--- config.mk ---
export PLATFORM = ihp-sg13g2
export DESIGN_NAME = instr_fetch_unit
export DESIGN_NICKNAME = d
export VERILOG_FILES = /design/src/rtl/instr_fetch_unit.sv
export SDC_FILE = /design/constraint.sdc
export NUM_CORES = 1
export LEC_CHECK = 0
export BUFFER_PORTS_ARGS = -buffer_cell sg13g2_buf_2
export CORE_UTILIZATION = 25
export DETAILED_ROUTE_END_ITERATION = 10
export SETUP_SLACK_MARGIN = 0.5
export SLEW_MARGIN = 0
export SYNTH_ARGS = -nofsm -noshare
export SYNTH_HDL_FRONTEND = slang
export SYNTH_SLANG_ARGS = --single-unit
export TNS_END_PERCENT = 50
--- constraint.sdc ---
create_clock -name clk -period 2.1 [get_ports clk]
set_clock_uncertainty 0.1 [all_clocks]
set_input_delay 0.42 -clock clk [delete_from_list [all_inputs] [get_ports clk]]
set_output_delay 0.42 -clock clk [all_outputs]
set_load 0.02 [all_outputs]
--- src/rtl/instr_fetch_unit.sv ---
// Instruction fetch stage: owns the PC, drives imem, fills the IF/ID register.
// Out-of-range or misaligned PCs park the stage in FAULT until a redirect.
module instr_fetch_unit #(
  parameter logic [31:0] RESET_PC   = 32'h0000_0000,
  parameter int unsigned IMEM_WORDS = 1024,
  parameter logic [31:0] NOP_INSTR  = 32'h0000_0013
) (
  input  logic        clk,
  input  logic        rst,
  output logic [31:0] imem_addr,
  input  logic [31:0] imem_rdata,
  input  logic        stall_f,
  input  logic        stall_d,
  input  logic        flush_d,
  input  logic        redirect,
  input  logic [31:0] redirect_target,
  output logic [31:0] instr_d,
  output logic [31:0] pc_d,
  output logic [31:0] pc_plus4_d,
  output logic        valid_d,
  output logic        fault_d,
  output logic [31:0] fetch_count
);

  localparam logic [1:0] BOOT  = 2'd0;
  localparam logic [1:0] RUN   = 2'd1;
  localparam logic [1:0] FAULT = 2'd2;

  localparam logic [32:0] LIMIT = 33'(IMEM_WORDS) * 33'd4;

  logic [1:0]  state;
  logic [31:0] pc_f;
  logic [31:0] pc_inc;
  logic        bad_pc;

  assign imem_addr = pc_f;
  assign pc_inc    = pc_f + 32'd4;
  assign bad_pc    = ({1'b0, pc_f} >= LIMIT)
                   || (pc_f[1:0] != 2'b00);

  always_ff @(posedge clk or negedge rst) begin
    if (!rst) begin
      state       <= BOOT;
      pc_f        <= RESET_PC;
      instr_d     <= NOP_INSTR;
      pc_d        <= 32'd0;
      pc_plus4_d  <= 32'd0;
      valid_d     <= 1'b0;
      fault_d     <= 1'b0;
      fetch_count <= 32'd0;
    end else begin
      unique case (state)
        BOOT: state <= RUN;
        RUN: begin
          if (bad_pc) begin
            // Fault bubble records where the bad fetch was attempted
            state      <= FAULT;
            instr_d    <= NOP_INSTR;
            pc_d       <= pc_f;
            pc_plus4_d <= pc_inc;
            valid_d    <= 1'b0;
            fault_d    <= 1'b1;
          end else begin
            priority case (1'b1)
              redirect: pc_f <= redirect_target;
              stall_f:  pc_f <= pc_f;
              default:  pc_f <= pc_inc;
            endcase
            priority case (1'b1)
              flush_d, redirect: begin
                instr_d <= NOP_INSTR;
                valid_d <= 1'b0;
                fault_d <= 1'b0;
              end
              stall_d: begin
                instr_d <= instr_d;
              end
              default: begin
                instr_d     <= imem_rdata;
                pc_d        <= pc_f;
                pc_plus4_d  <= pc_inc;
                valid_d     <= 1'b1;
                fault_d     <= 1'b0;
                fetch_count <= fetch_count + 32'd1;
              end
            endcase
          end
        end
        FAULT: begin
          if (redirect) begin
            state   <= RUN;
            pc_f    <= redirect_target;
            instr_d <= NOP_INSTR;
            valid_d <= 1'b0;
            fault_d <= 1'b0;
          end
        end
        default: state <= BOOT;
      endcase
    end
  end

endmodule

# Word-level counts from Yosys, hierarchy flattened
# Cells that the tools add are included.
classes:
  n_addsub: 2
  magnitude_cmp: 1
  eq_ne: 9
  mux: 28
  bitwise_logic: 3
  reduce_logical: 10
op_table:
  columns: ["cell", "n"]
  rows:
  - ["$mux 32", 14]
  - ["$pmux 32 s2", 2]
  - ["$add 32x1->32 const B", 1]
  - ["$add 32x3->32 const B", 1]
  - ["$ge 32x13->1 const B", 1]
  - ["$ne 2x2->1 const B", 4]
  - ["$reduce_and 4->1", 2]
  - ["$mux 1", 7]
  - ["$pmux 2 s3", 1]
  - ["$reduce_and 3->1", 2]
  - ["$mux 2", 2]
  - ["$ne 4x4->1 const B", 1]
  - ["$pmux 1 s2", 2]
  - ["$reduce_bool 2->1", 2]
  - ["$ne 3x3->1 const B", 1]
  - ["$not 1->1", 3]
  - ["$eq 2x1->1 const B", 1]
  - ["$eq 2x2->1 const B", 1]
  - ["$logic_not 2->1", 1]
  - ["$ne 2x1->1 const B", 1]
  - ["$reduce_and 2->1", 1]
  - ["$reduce_or 2->1", 1]
  - ["$logic_or 1x1->1", 1]
totals:
  reg_bits: 164
  inputBits: 70
  output_inout_bits: 162
  word_cells: 61

# Logic depth before layout (Yosys ltp)
# Gate-level depths: netlist (run 1).
depth:
  word_depth: 5
  depth_mapped: 9
  ltp_nobuf: 5

# Worst setup path before layout (run 1)
# OpenSTA, ideal clock, no wires.
synth_path:
  path_kind: "in2reg"
  startpoint: "input redirect"
  endpoint: "register fetch_count[26]"
  setup_ns: 0.125
  arrival_ns: 1.415
  required_time_ns: 1.875
  setup_slack_ns: 0.459
  path_stages: 7
  n_path_buf: 2
  cell_sequence: "buf_4 -> nor3_2 -> nand4_1 -> nor4_2 -> buf_8 -> nand4_1 -> xnor2_1"
synth_between:
  elab_chain_cells: 3
synth_rtl:
  columns: ["item", "line_no", "rtl"]
  rows:
  - ["start: declaration", "15", "input logic redirect,"]
  - ["$reduce_or 2->1", "69", "priority case (1'b1)"]
  - ["$not 1->1 (no line)", null, null]
  - ["$reduce_and 4->1 (no line)", null, null]
  - ["end signal: assignment", "84", "fetch_count <= fetch_count + 32'd1;"]
  - ["end: declaration", "22", "output logic [31:0] fetch_count"]
# No other way between the ends.
# A chain may end at the register's enable or synchronous reset.

# Worst setup path after layout (run 1)
layout_path:
  startpoint: "register pc_f[25] (netlist: imem_addr[25])"
  endpoint: "register pc_f[17] (netlist: imem_addr[17])"
layout_between:
  elab_chain_cells: 4
layout_rtl:
  columns: ["item", "line_no", "rtl"]
  rows:
  - ["start: declaration", "32", "logic [31:0] pc_f;"]
  - ["start signal: assignment", "65", "redirect: pc_f <= redirect_target;"]
  - ["start signal: assignment", "66", "stall_f: pc_f <= pc_f;"]
  - ["start signal: assignment", "67", "default: pc_f <= pc_inc;"]
  - ["$ge 32x13->1", "38", "assign bad_pc = ({1'b0, pc_f} >= LIMIT)"]
  - ["$logic_or 1x1->1", "39", "|| (pc_f[1:0] != 2'b00);"]
  - ["$ne 2x2->1 (no line)", null, null]
  - ["$reduce_and 4->1 (no line)", null, null]
# No other way between the ends.

==> metrics.txt, run 1 <==
fin crit share 76.4%; kind of critical path reg2reg; worst reg2reg setup slack 0.50 ns; clock latency on the worst-skew pair 0.37 ns; H-tree depth 5; setup violators final 0; Residual DRC 0; Total Routing Usage GR 6.37%; Layout Area Growth over Synthesis 38.3%; wire per inst 32.9 um; min Tclk post-route 1.60 ns; worst min path class in2reg; Final Total Pwr 12.8 mW; FF+latch count, synth 162; largest net degree at the start of global routing 17; max-fanout violation count 1; CP max FO 8; final max-slew violation count 0; Hold-fix buffers, CTS 0; Ys Warns 1; CP Launch Type register; post-synthesis mux area share 1.47%; Hold Path Depth 3; Fill cells 3,397; DRT iter0 DRCs 411; sequential area share after synthesis 58.4%; Unique masters post-synth 33; simple-gate area share of the yosys netlist 17.9%; Post-Route WL 36,000 um; most common cell after layout, fill and taps aside buf_2; Fin Setup TNS 0 ns; final hold vios 0; Cell Area, Synth 13,600 um2; largest family of logic cells by synthesized area simple AND/OR/NAND/NOR gates; buffer depth of the longest clock path 3; tapcell count 0; Worst-Margin Slew 0.397 ns; Pleak 2330 nW; vias in the first global route 6,883; clk slew on worst S/H paths 0.03 ns; first-pass GRT wire length 51,800 um; fraction of layout instances using a drive strength above 1 33.8%; Synth Instances 723; most frequent cells in the layout buf_2, dfrbpq_1, o21ai_1, buf_1, nand2_1; FF-to-FF Start imem_addr[25]; Post-Syn Nets 793; Num CTS Buffers 49; post-synthesis compound-gate area fraction 10.8%; Ports 232; Antenna diodes 0; Avg Vias per Cell 6.00; Crit. End Element register; dpl cells 1,006; grt total ovfl 0; Final #Nets 1,164; clock tree sinks 162; VDD IR max 0.0198 V; Die Y 268 um; Vias 6,560; CP required 2.23 ns; initial core utilization 25.3%; CTS tree built; failing checks fanout limit; FF-to-FF End imem_addr[17]; worst hold slack 0.124 ns; Root Buffer buf_8; DPL Wire Length 28,200 um; initial antenna violation count 0; R2R cell count 11; Routability Congestion 0.589; maxcap violations 0; DRT Pass-1 Iters 4; Mean Syn Cell Area 18.8 um2; Rows 61; status complete, but fails checks; core area 53,700 um2; hold_sp redirect_target[21]; IO buf count 231; post-route insts no fill 1,094; Die Width 268 um; die area 71,900 um2; Peak Freq 624 MHz; most common flop cell mapped by yosys dfrbpq_1; XOR/XNOR Fraction of Synth Area 6.52%; RSZ-0062 raised after global routing true; Worst Path Arrival 1.74 ns; Final ANT Viol Nets 0; Hold Path End imem_addr[21]; pwr/cell area 682 nW/um2; Rel. slew slack 84.2%
==> logic make-up after synthesis <==
logic type      count (synthesis)
buf+inv                        85
simple gates                  259
flops                         162
compound gates                145
xor+xnor                       61
mux                            11
==> Yosys cell counts, types with 2 or more instances <==
cell,count,area (um2)
a21o_1,37,470
a21oi_1,11,99.8
a22oi_1,7,75.9
and2_1,34,308
and3_1,8,102
and4_1,8,116
buf_1,33,240
buf_2,16,145
buf_4,3,43.5
dfrbpq_1,162,7940
inv_1,31,169
mux2_1,11,200
nand2_1,84,610
nand3_1,39,354
nand4_1,30,327
nor2_1,18,131
nor2b_1,5,45.4
nor3_1,8,72.6
nor3_2,3,49.0
nor4_1,4,43.5
nor4_2,7,152
o21ai_1,90,816
or2_1,4,36.3
or3_1,2,25.4
xnor2_1,49,711
xor2_1,12,174
==> timing repair <==
action                                  in CTS  in global routing
setup buffers                               12                 25
pin swaps                                   10                 25
resized for setup                           36                 91
endpoints found under the setup margin     135                140
==> how the worst max path moves through the flow <==
stage / startpoint / endpoint / slack (ns) / depth (start not counted)
global placement: redirect / imem_addr[16] / 0.30 / 9
CTS: imem_addr[29] / imem_addr[16] / 0.49 / 10
detailed placement: redirect / imem_addr[16] / 0.27 / 9
finish: imem_addr[25] / imem_addr[17] / 0.50 / 11
floorplan: redirect / fetch_count[30] / 0.49 / 7
global route: imem_addr[25] / fetch_count[30] / 0.37 / 8
==> report_power, final <==
| group | internal, mW | switching, mW |
|---|---|---|
| Sequential | 5.32 | 0.436 |
| Clock | 2.26 | 1.04 |
| Combinational | 1.73 | 2.02 |
==> worst max-delay path: stages (launching register included) <==
cell and delay [ns]:
dfrbpq_2 0.19, nor4_2 0.20, buf_1 0.11, buf_1 0.07
buf_1 0.07, and4_1 0.15, a21o_2 0.20, buf_16 0.12
buf_8 0.07, buf_16 0.06, nand3_1 0.06, o21ai_1 0.05
==> state kept, by name, summed over array words and instances (netlist names) <==
register and flops:
valid_d 1, pc_plus4_d 30, state 2, pc_d 32, fault_d 1, fetch_count 32, instr_d 32, imem_addr 32
==> through the flow <==
step | util [%] | cell area (um2) | setup WS [ns]
finish | 35.0 | 18800 | 0.496
global route | 35.0 | 18800 | 0.371
CTS | 33.1 | 17800 | 0.491
detailed placement | 29.9 | 16000 | 0.274
global placement | 29.9 | 16000 | 0.305
floorplan | - | 13600 | 0.491
==> cell type report <==
cell class                      count  area [um2]  share of cell area, %
Clock buffer                       49        1500                   8.01
Inverter                           31         169                  0.898
Timing Repair Buffer              374        4100                   21.9
Sequential cell                   162        7960                   42.4
Multi-Input combinational cell    476        5040                   26.8
Clock inverter                      2        10.9                 0.0580
==> routing by layer <==
| layer | global-route usage [%] | wire length, um | vias to the layer above |
|---|---|---|---|
| Metal5 | 0 | 0 | - |
| Metal4 | 0 | 770 | 0 |
| Metal3 | 10.9 | 16900 | 112 |
| Metal2 | 15.0 | 18300 | 3086 |
| Metal1 | - | - | 3362 |
(Power assumes the default switching activity.)
==> inputs of run 2 (changes only) <==
clock period = 1.4 ns   (was 2.1 ns; I/O delays follow)
==> metrics.txt, run 2 (same netlist as run 1, synthesis figures left out) <==
H-tree depth 5 (unchanged); clock tree sinks 162 (unchanged); min Tclk post-route 1.55 ns (-0.0532 ns); max incr delay on CP 0.23 ns (+0.03 ns); initial core utilization 25.3% (unchanged); final max-slew violation count 0 (unchanged); clk slew on worst S/H paths 0.03 ns (about the same); IO buf count 231 (unchanged); hold_sp redirect_target[14]; maxcap violations 0 (unchanged); core area 53,700 um2 (unchanged); RSZ-0062 raised after global routing true; Routability Congestion 0.574 (-2.5%); DPL Wire Length 28,500 um (+1.1%); critical path cell sequence nor4_2, buf_2, nand2_2, nor4_2, buf_8, buf_2, nand4_1, xnor2_1; most common cell after layout, fill and taps aside buf_2; tapcell count 0 (unchanged); Hold Path End imem_addr[14]; Fin Setup TNS -10.23 ns (-10.23 ns); Total Routing Usage GR 6.91% (+0.54 points); most frequent cells in the layout buf_2, buf_1, buf_8; Post-Route WL 39,200 um (+9.0%); VDD IR max 0.0172 V (-13%); Die Width 268 um (unchanged); Final Total Pwr 22.5 mW (+76%); Ports 232 (unchanged); fin crit share 111% (+34 points); Rows 61 (unchanged); wire per inst 31.9 um (-3.0%); final hold vios 0 (unchanged); Root Buffer buf_8; FF-to-FF End fetch_count[22]; Antenna diodes 0 (unchanged); Rel. slew slack 88.0% (+3.8 points); Worst-Margin Slew 0.302 ns (-0.0948 ns); pre-CTS setup slack -0.191 ns (-0.466 ns); Num CTS Buffers 49 (unchanged); largest net degree at the start of global routing 17 (unchanged); CP required 1.54 ns (-0.69 ns); CP max FO 7 (-1); Setup WS post-layout -0.150 ns (-0.647 ns); setup violators final 150 (+150); vias in the first global route 7,402 (+7.5%); Layout Area Growth over Synthesis 66.4%; DRT iter0 DRCs 570 (+39%); Pleak 2200 nW (-5.6%); Fill cells 3,117 (-8.2%); Avg Vias per Cell 5.84 (-2.6%); Worst Path Arrival 1.69 ns (-0.05 ns); worst reg2reg setup slack -0.15 ns (-0.65 ns); FF-to-FF Start imem_addr[20]; pwr/cell area 996 nW/um2 (+46%); grt total ovfl 0 (unchanged); CP Launch Type register; DRT Pass-1 Iters 4 (unchanged); initial antenna violation count 0 (unchanged); Die Y 268 um (unchanged); die area 71,900 um2 (unchanged); status complete, but fails checks; buffer depth of the longest clock path 3 (unchanged); R2R cell count 8 (-3); failing checks fanout limit, setup timing; Hold Path Depth 3 (unchanged); Crit. End Element register; max-fanout violation count 1 (unchanged); kind of critical path reg2reg; Peak Freq 645 MHz (+3.4%); worst min path class in2reg; Vias 7,181 (+9.5%); fraction of layout instances using a drive strength above 1 45.7% (+12 points); Final #Nets 1,289 (+11%); CTS tree built; CP max-delay cell nor4_2; Final ANT Viol Nets 0 (unchanged); first-pass GRT wire length 56,800 um (+9.6%); Residual DRC 0 (unchanged); clock latency on the worst-skew pair 0.38 ns (about the same)
==> run 2: cell types whose count changed in the layout (fill, tap and decap cells not counted), moves of 34 or more <==
cell      before  now
buf_16        31   65
buf_8         52  114
dfrbpq_1     150  113
dfrbpq_2      12   49
nand2_1       77   30
nand2_2        8   55
==> run 2: how the worst max path moves through the flow <==
stage	start	end	depth (start not counted)	slack, ns
floorplan	fetch_count[5]	fetch_count[30]	7	-0.08
global placement	fetch_count[6]	fetch_count[15]	7	-0.13
detailed placement	imem_addr[25]	pc_plus4_d[24]	9	-0.19
CTS	imem_addr[13]	fetch_count[30]	8	-0.14
global route	imem_addr[20]	fetch_count[19]	8	-0.27
finish	imem_addr[20]	fetch_count[22]	8	-0.15
==> run 2: area by class of cell <==
cell class,count,area (um2),share of cell area [%]
clock buffers,59,1580,6.98
clock inverters,2,10.9,0.0482
inverters,31,171,0.755
multi-input cells,476,5300,23.5
flip-flops and latches,162,8030,35.5
repair buffers,499,7520,33.3
==> run 2: metal layers <==
metal	global-route usage (%)	up-vias	wire length, um
Metal1	-	3619	-
Metal2	17.0	3341	20700
Metal3	10.9	221	16900
Metal4	0.418	0	1690
Metal5	0	-	0
==> run 2: what timing repair did <==
action / CTS / global route
gates resized for setup: 256 / 76
setup endpoints to repair: 324 / 324
setup buffers: 34 / 10
hold buffers: 20 / 1
pin swaps: 66 / 23
endpoints found under the hold margin: 20 / 1
==> run 2: where the power goes <==
part / internal, mW / switching, mW / total [mW]
logic: 4.94 / 3.75 / 8.69
registers: 8.04 / 0.624 / 8.66
clock network: 3.47 / 1.67 / 5.15
==> run 2: worst max-delay path, delay by kind of cell (launching register included) <==
kind                      cells  cell delay, ns
DFF                           1            0.19
xor gates and xnor gates      1            0.12
and+or+nand+nor               4            0.64
buffers and inverters         3            0.36
==> run 2: through the flow <==
step | util, % | hold slack [ns] | cells | instance area [um2]
floorplan | - | 0.199 | 723 | 14000
global placement | 32.4 | 0.174 | 1100 | 17400
detailed placement | 32.4 | 0.177 | 1103 | 17400
CTS | 40.6 | 0.000754 | 1218 | 21800
global route | 42.1 | 0.0000325 | 1229 | 22600
finish | 42.1 | 0.0103 | 1229 | 22600
==> inputs of run 3 (changes only) <==
CORE_MARGIN = 25   (was unset)
GPL_TIMING_DRIVEN = 0   (was unset)
==> metrics.txt, run 3 (same netlist as run 1, synthesis figures left out) <==
clock tree sinks 162 (unchanged); final design utilization 44.2% (+2.1 points); Fill cells 2,966 (-4.8%); Final Total Pwr 23.8 mW (+5.7%); vias in the first global route 7,400 (-0.027%); pre-CTS setup slack -0.983 ns (-0.792 ns); H-tree depth 5 (unchanged); worst reg2reg setup slack -0.22 ns (-0.07 ns); initial core utilization 25.4% (+0.052 points); largest net degree at the start of global routing 17 (unchanged); DPL Wire Length 32,600 um (+14%); most frequent cells in the layout buf_2, buf_8, o21ai_1; status complete, but fails checks; die area 80,100 um2 (+12%); Crit. End Element register; pwr/cell area 1010 nW/um2 (+0.95%); FF-to-FF Start imem_addr[12]; R2R cell count 11 (+3); Flop pwr share 37.4% (-1.1 points); CP required 1.55 ns (about the same); DRT iter0 DRCs 547 (-4.0%); final max-slew violation count 0 (unchanged); first-pass GRT wire length 60,600 um (+6.7%); dpl cells 1,018 (-7.7%); Worst-Margin Slew 0.369 ns (+0.0670 ns); kind of critical path reg2reg; Comb pwr share 41.0% (+2.4 points); Die Width 283 um (+5.6%); IO buf count 230 (-0.43%); Finished Cell Area 23,700 um2 (+4.7%); Multi-input gate area 5190 um2 (-2.2%); Ports 232 (unchanged); min Tclk post-route 1.62 ns (+0.0687 ns); critical path cell sequence buf_16, nor4_2, nand4_1, buf_4, buf_16, o21ai_1, buf_8, buf_16, buf_16, buf_1, mux2_1; max-fanout violation count 1 (unchanged); final hold vios 0 (unchanged); Avg Vias per Cell 6.05 (+3.5%); Rel. slew slack 85.3% (-2.7 points); Die Y 283 um (+5.6%); worst min path class in2reg; Int Power 17.4 mW (+6.0%); clock latency on the worst-skew pair 0.38 ns (about the same); Peak Freq 618 MHz (-4.2%); wire per inst 37.1 um (+16%); tapcell count 0 (unchanged); Layout Area Growth over Synthesis 74.2%; Residual DRC 0 (unchanged); FF-to-FF End pc_d[4]; Psw 6.34 mW (+4.8%); Setup crit start imem_addr[12]; fraction of layout instances using a drive strength above 1 48.4% (+2.7 points); clk slew on worst S/H paths 0.03 ns (about the same); Antenna diodes 0 (unchanged); Pleak 2180 nW (-0.75%); Sequential Area 8080 um2 (+0.72%); initial antenna violation count 0 (unchanged); failing checks fanout limit, setup timing; Rows 61 (unchanged); Num CTS Buffers 49 (unchanged); Final ANT Viol Nets 0 (unchanged); DRT Pass-1 Iters 5 (+1); Worst Path Arrival 1.77 ns (+0.08 ns); grt total ovfl 0 (unchanged); CP max-delay cell dfrbpq_2; Worst path most repeated cell buf_16; core area 53,600 um2 (-0.21%); Post-Route WL 44,500 um (+13%); RSZ-0062 raised after global routing true; CTS tree built; placed inst area 16,600 um2 (-4.8%); buffer depth of the longest clock path 3 (unchanged); Final #Nets 1,263 (-2.0%); Clock Power Share 21.6% (-1.3 points); Switching Share 26.6% (-0.22 points); Total Routing Usage GR 6.83% (-0.076 points); Setup WS post-layout -0.219 ns (-0.0687 ns); CP Launch Type register; Root Buffer buf_8; maxcap violations 0 (unchanged); CP max FO 8 (+1); Vias 7,254 (+1.0%); setup violators final 154 (+2.7%); fin crit share 116% (+4.9 points); post-route insts no fill 1,200 (-2.4%); most common cell after layout, fill and taps aside buf_2; VDD IR max 0.0213 V (+24%); Routability Congestion 0.579 (+0.80%); max incr delay on CP 0.20 ns (-0.03 ns); Critical Path Sink pc_d[4]
-- run 3: changes by cell type in the layout (fill, tap and decap cells not counted), sizes merged --
cell         previous run  this run
buf                   537       505
dlygate4sd3            21        24
-- run 3: timing repair --
| item | CTS | global route |
|---|---|---|
| hold buffers | 24 | 0 |
| gates cloned | 0 | 0 |
| setup buffers | 59 | 41 |
| pin swaps | 99 | 48 |
| endpoints found under the hold margin | 24 | 0 |
| gates resized for setup | 308 | 223 |
| endpoints found under the setup margin | 443 | 388 |
-- run 3: worst min path at each step --
stage | from | to | slack [ns] | depth (start not counted)
after detailed placement | fetch_count[31] | fetch_count[31] | 0.17 | 1
after floorplan | fetch_count[6] | fetch_count[6] | 0.20 | 1
after global placement | fetch_count[31] | fetch_count[31] | 0.17 | 1
after CTS | imem_rdata[3] | instr_d[3] | 0.002 | 3
final | imem_rdata[15] | instr_d[15] | 0.04 | 3
after global routing | redirect_target[10] | imem_addr[10] | 0.001 | 3
-- run 3: power by group through the flow --
stage	Combinational [mW]	Sequential [mW]	Clock (mW)
final	9.74	8.90	5.14
after floorplan	2.58	9.13	0
after CTS	7.89	8.64	5.17
after detailed placement	5.36	8.70	0
after global placement	5.12	8.69	0
after global routing	10.3	9.00	5.41
-- run 3: area by class of cell --
| class | instances | share of cell area, % |
|---|---|---|
| buffer | 54 | 6.20 |
| clock buffer | 56 | 6.57 |
| clock inverter | 2 | 0.0460 |
| inverter | 31 | 0.728 |
| multi-input combinational | 476 | 21.9 |
| sequential | 162 | 34.2 |
| timing repair buffer | 419 | 30.4 |
-- run 3: routing by layer --
layer   part of all wire, %  wire length [um]  global-route usage [%]
Metal5                0.056                25                       0
Metal4                  3.0              1350                   0.181
Metal3                   46             20400                    11.6
Metal2                   51             22700                    15.9
-- run 3: per-stage QoR --
| stage | setup TNS, ns | hold slack, ns |
|---|---|---|
| final | -19.35 | 0.0357 |
| after global routing | -33.90 | 0.00145 |
| after floorplan | -0.391 | 0.199 |
| after CTS | -20.16 | 0.00181 |
| after global placement | -232.97 | 0.172 |
| after detailed placement | -112.64 | 0.175 |
-- run 3: critical path: cells and delay by family (launching register included) --
| family | cells | cell delay (ns) |
|---|---|---|
| AOI/OAI and AO/OA | 1 | 0.13 |
| buffers and inverters | 7 | 0.66 |
| DFF | 1 | 0.20 |
| muxes | 1 | 0.16 |
| and+or+nand+nor | 2 | 0.26 |
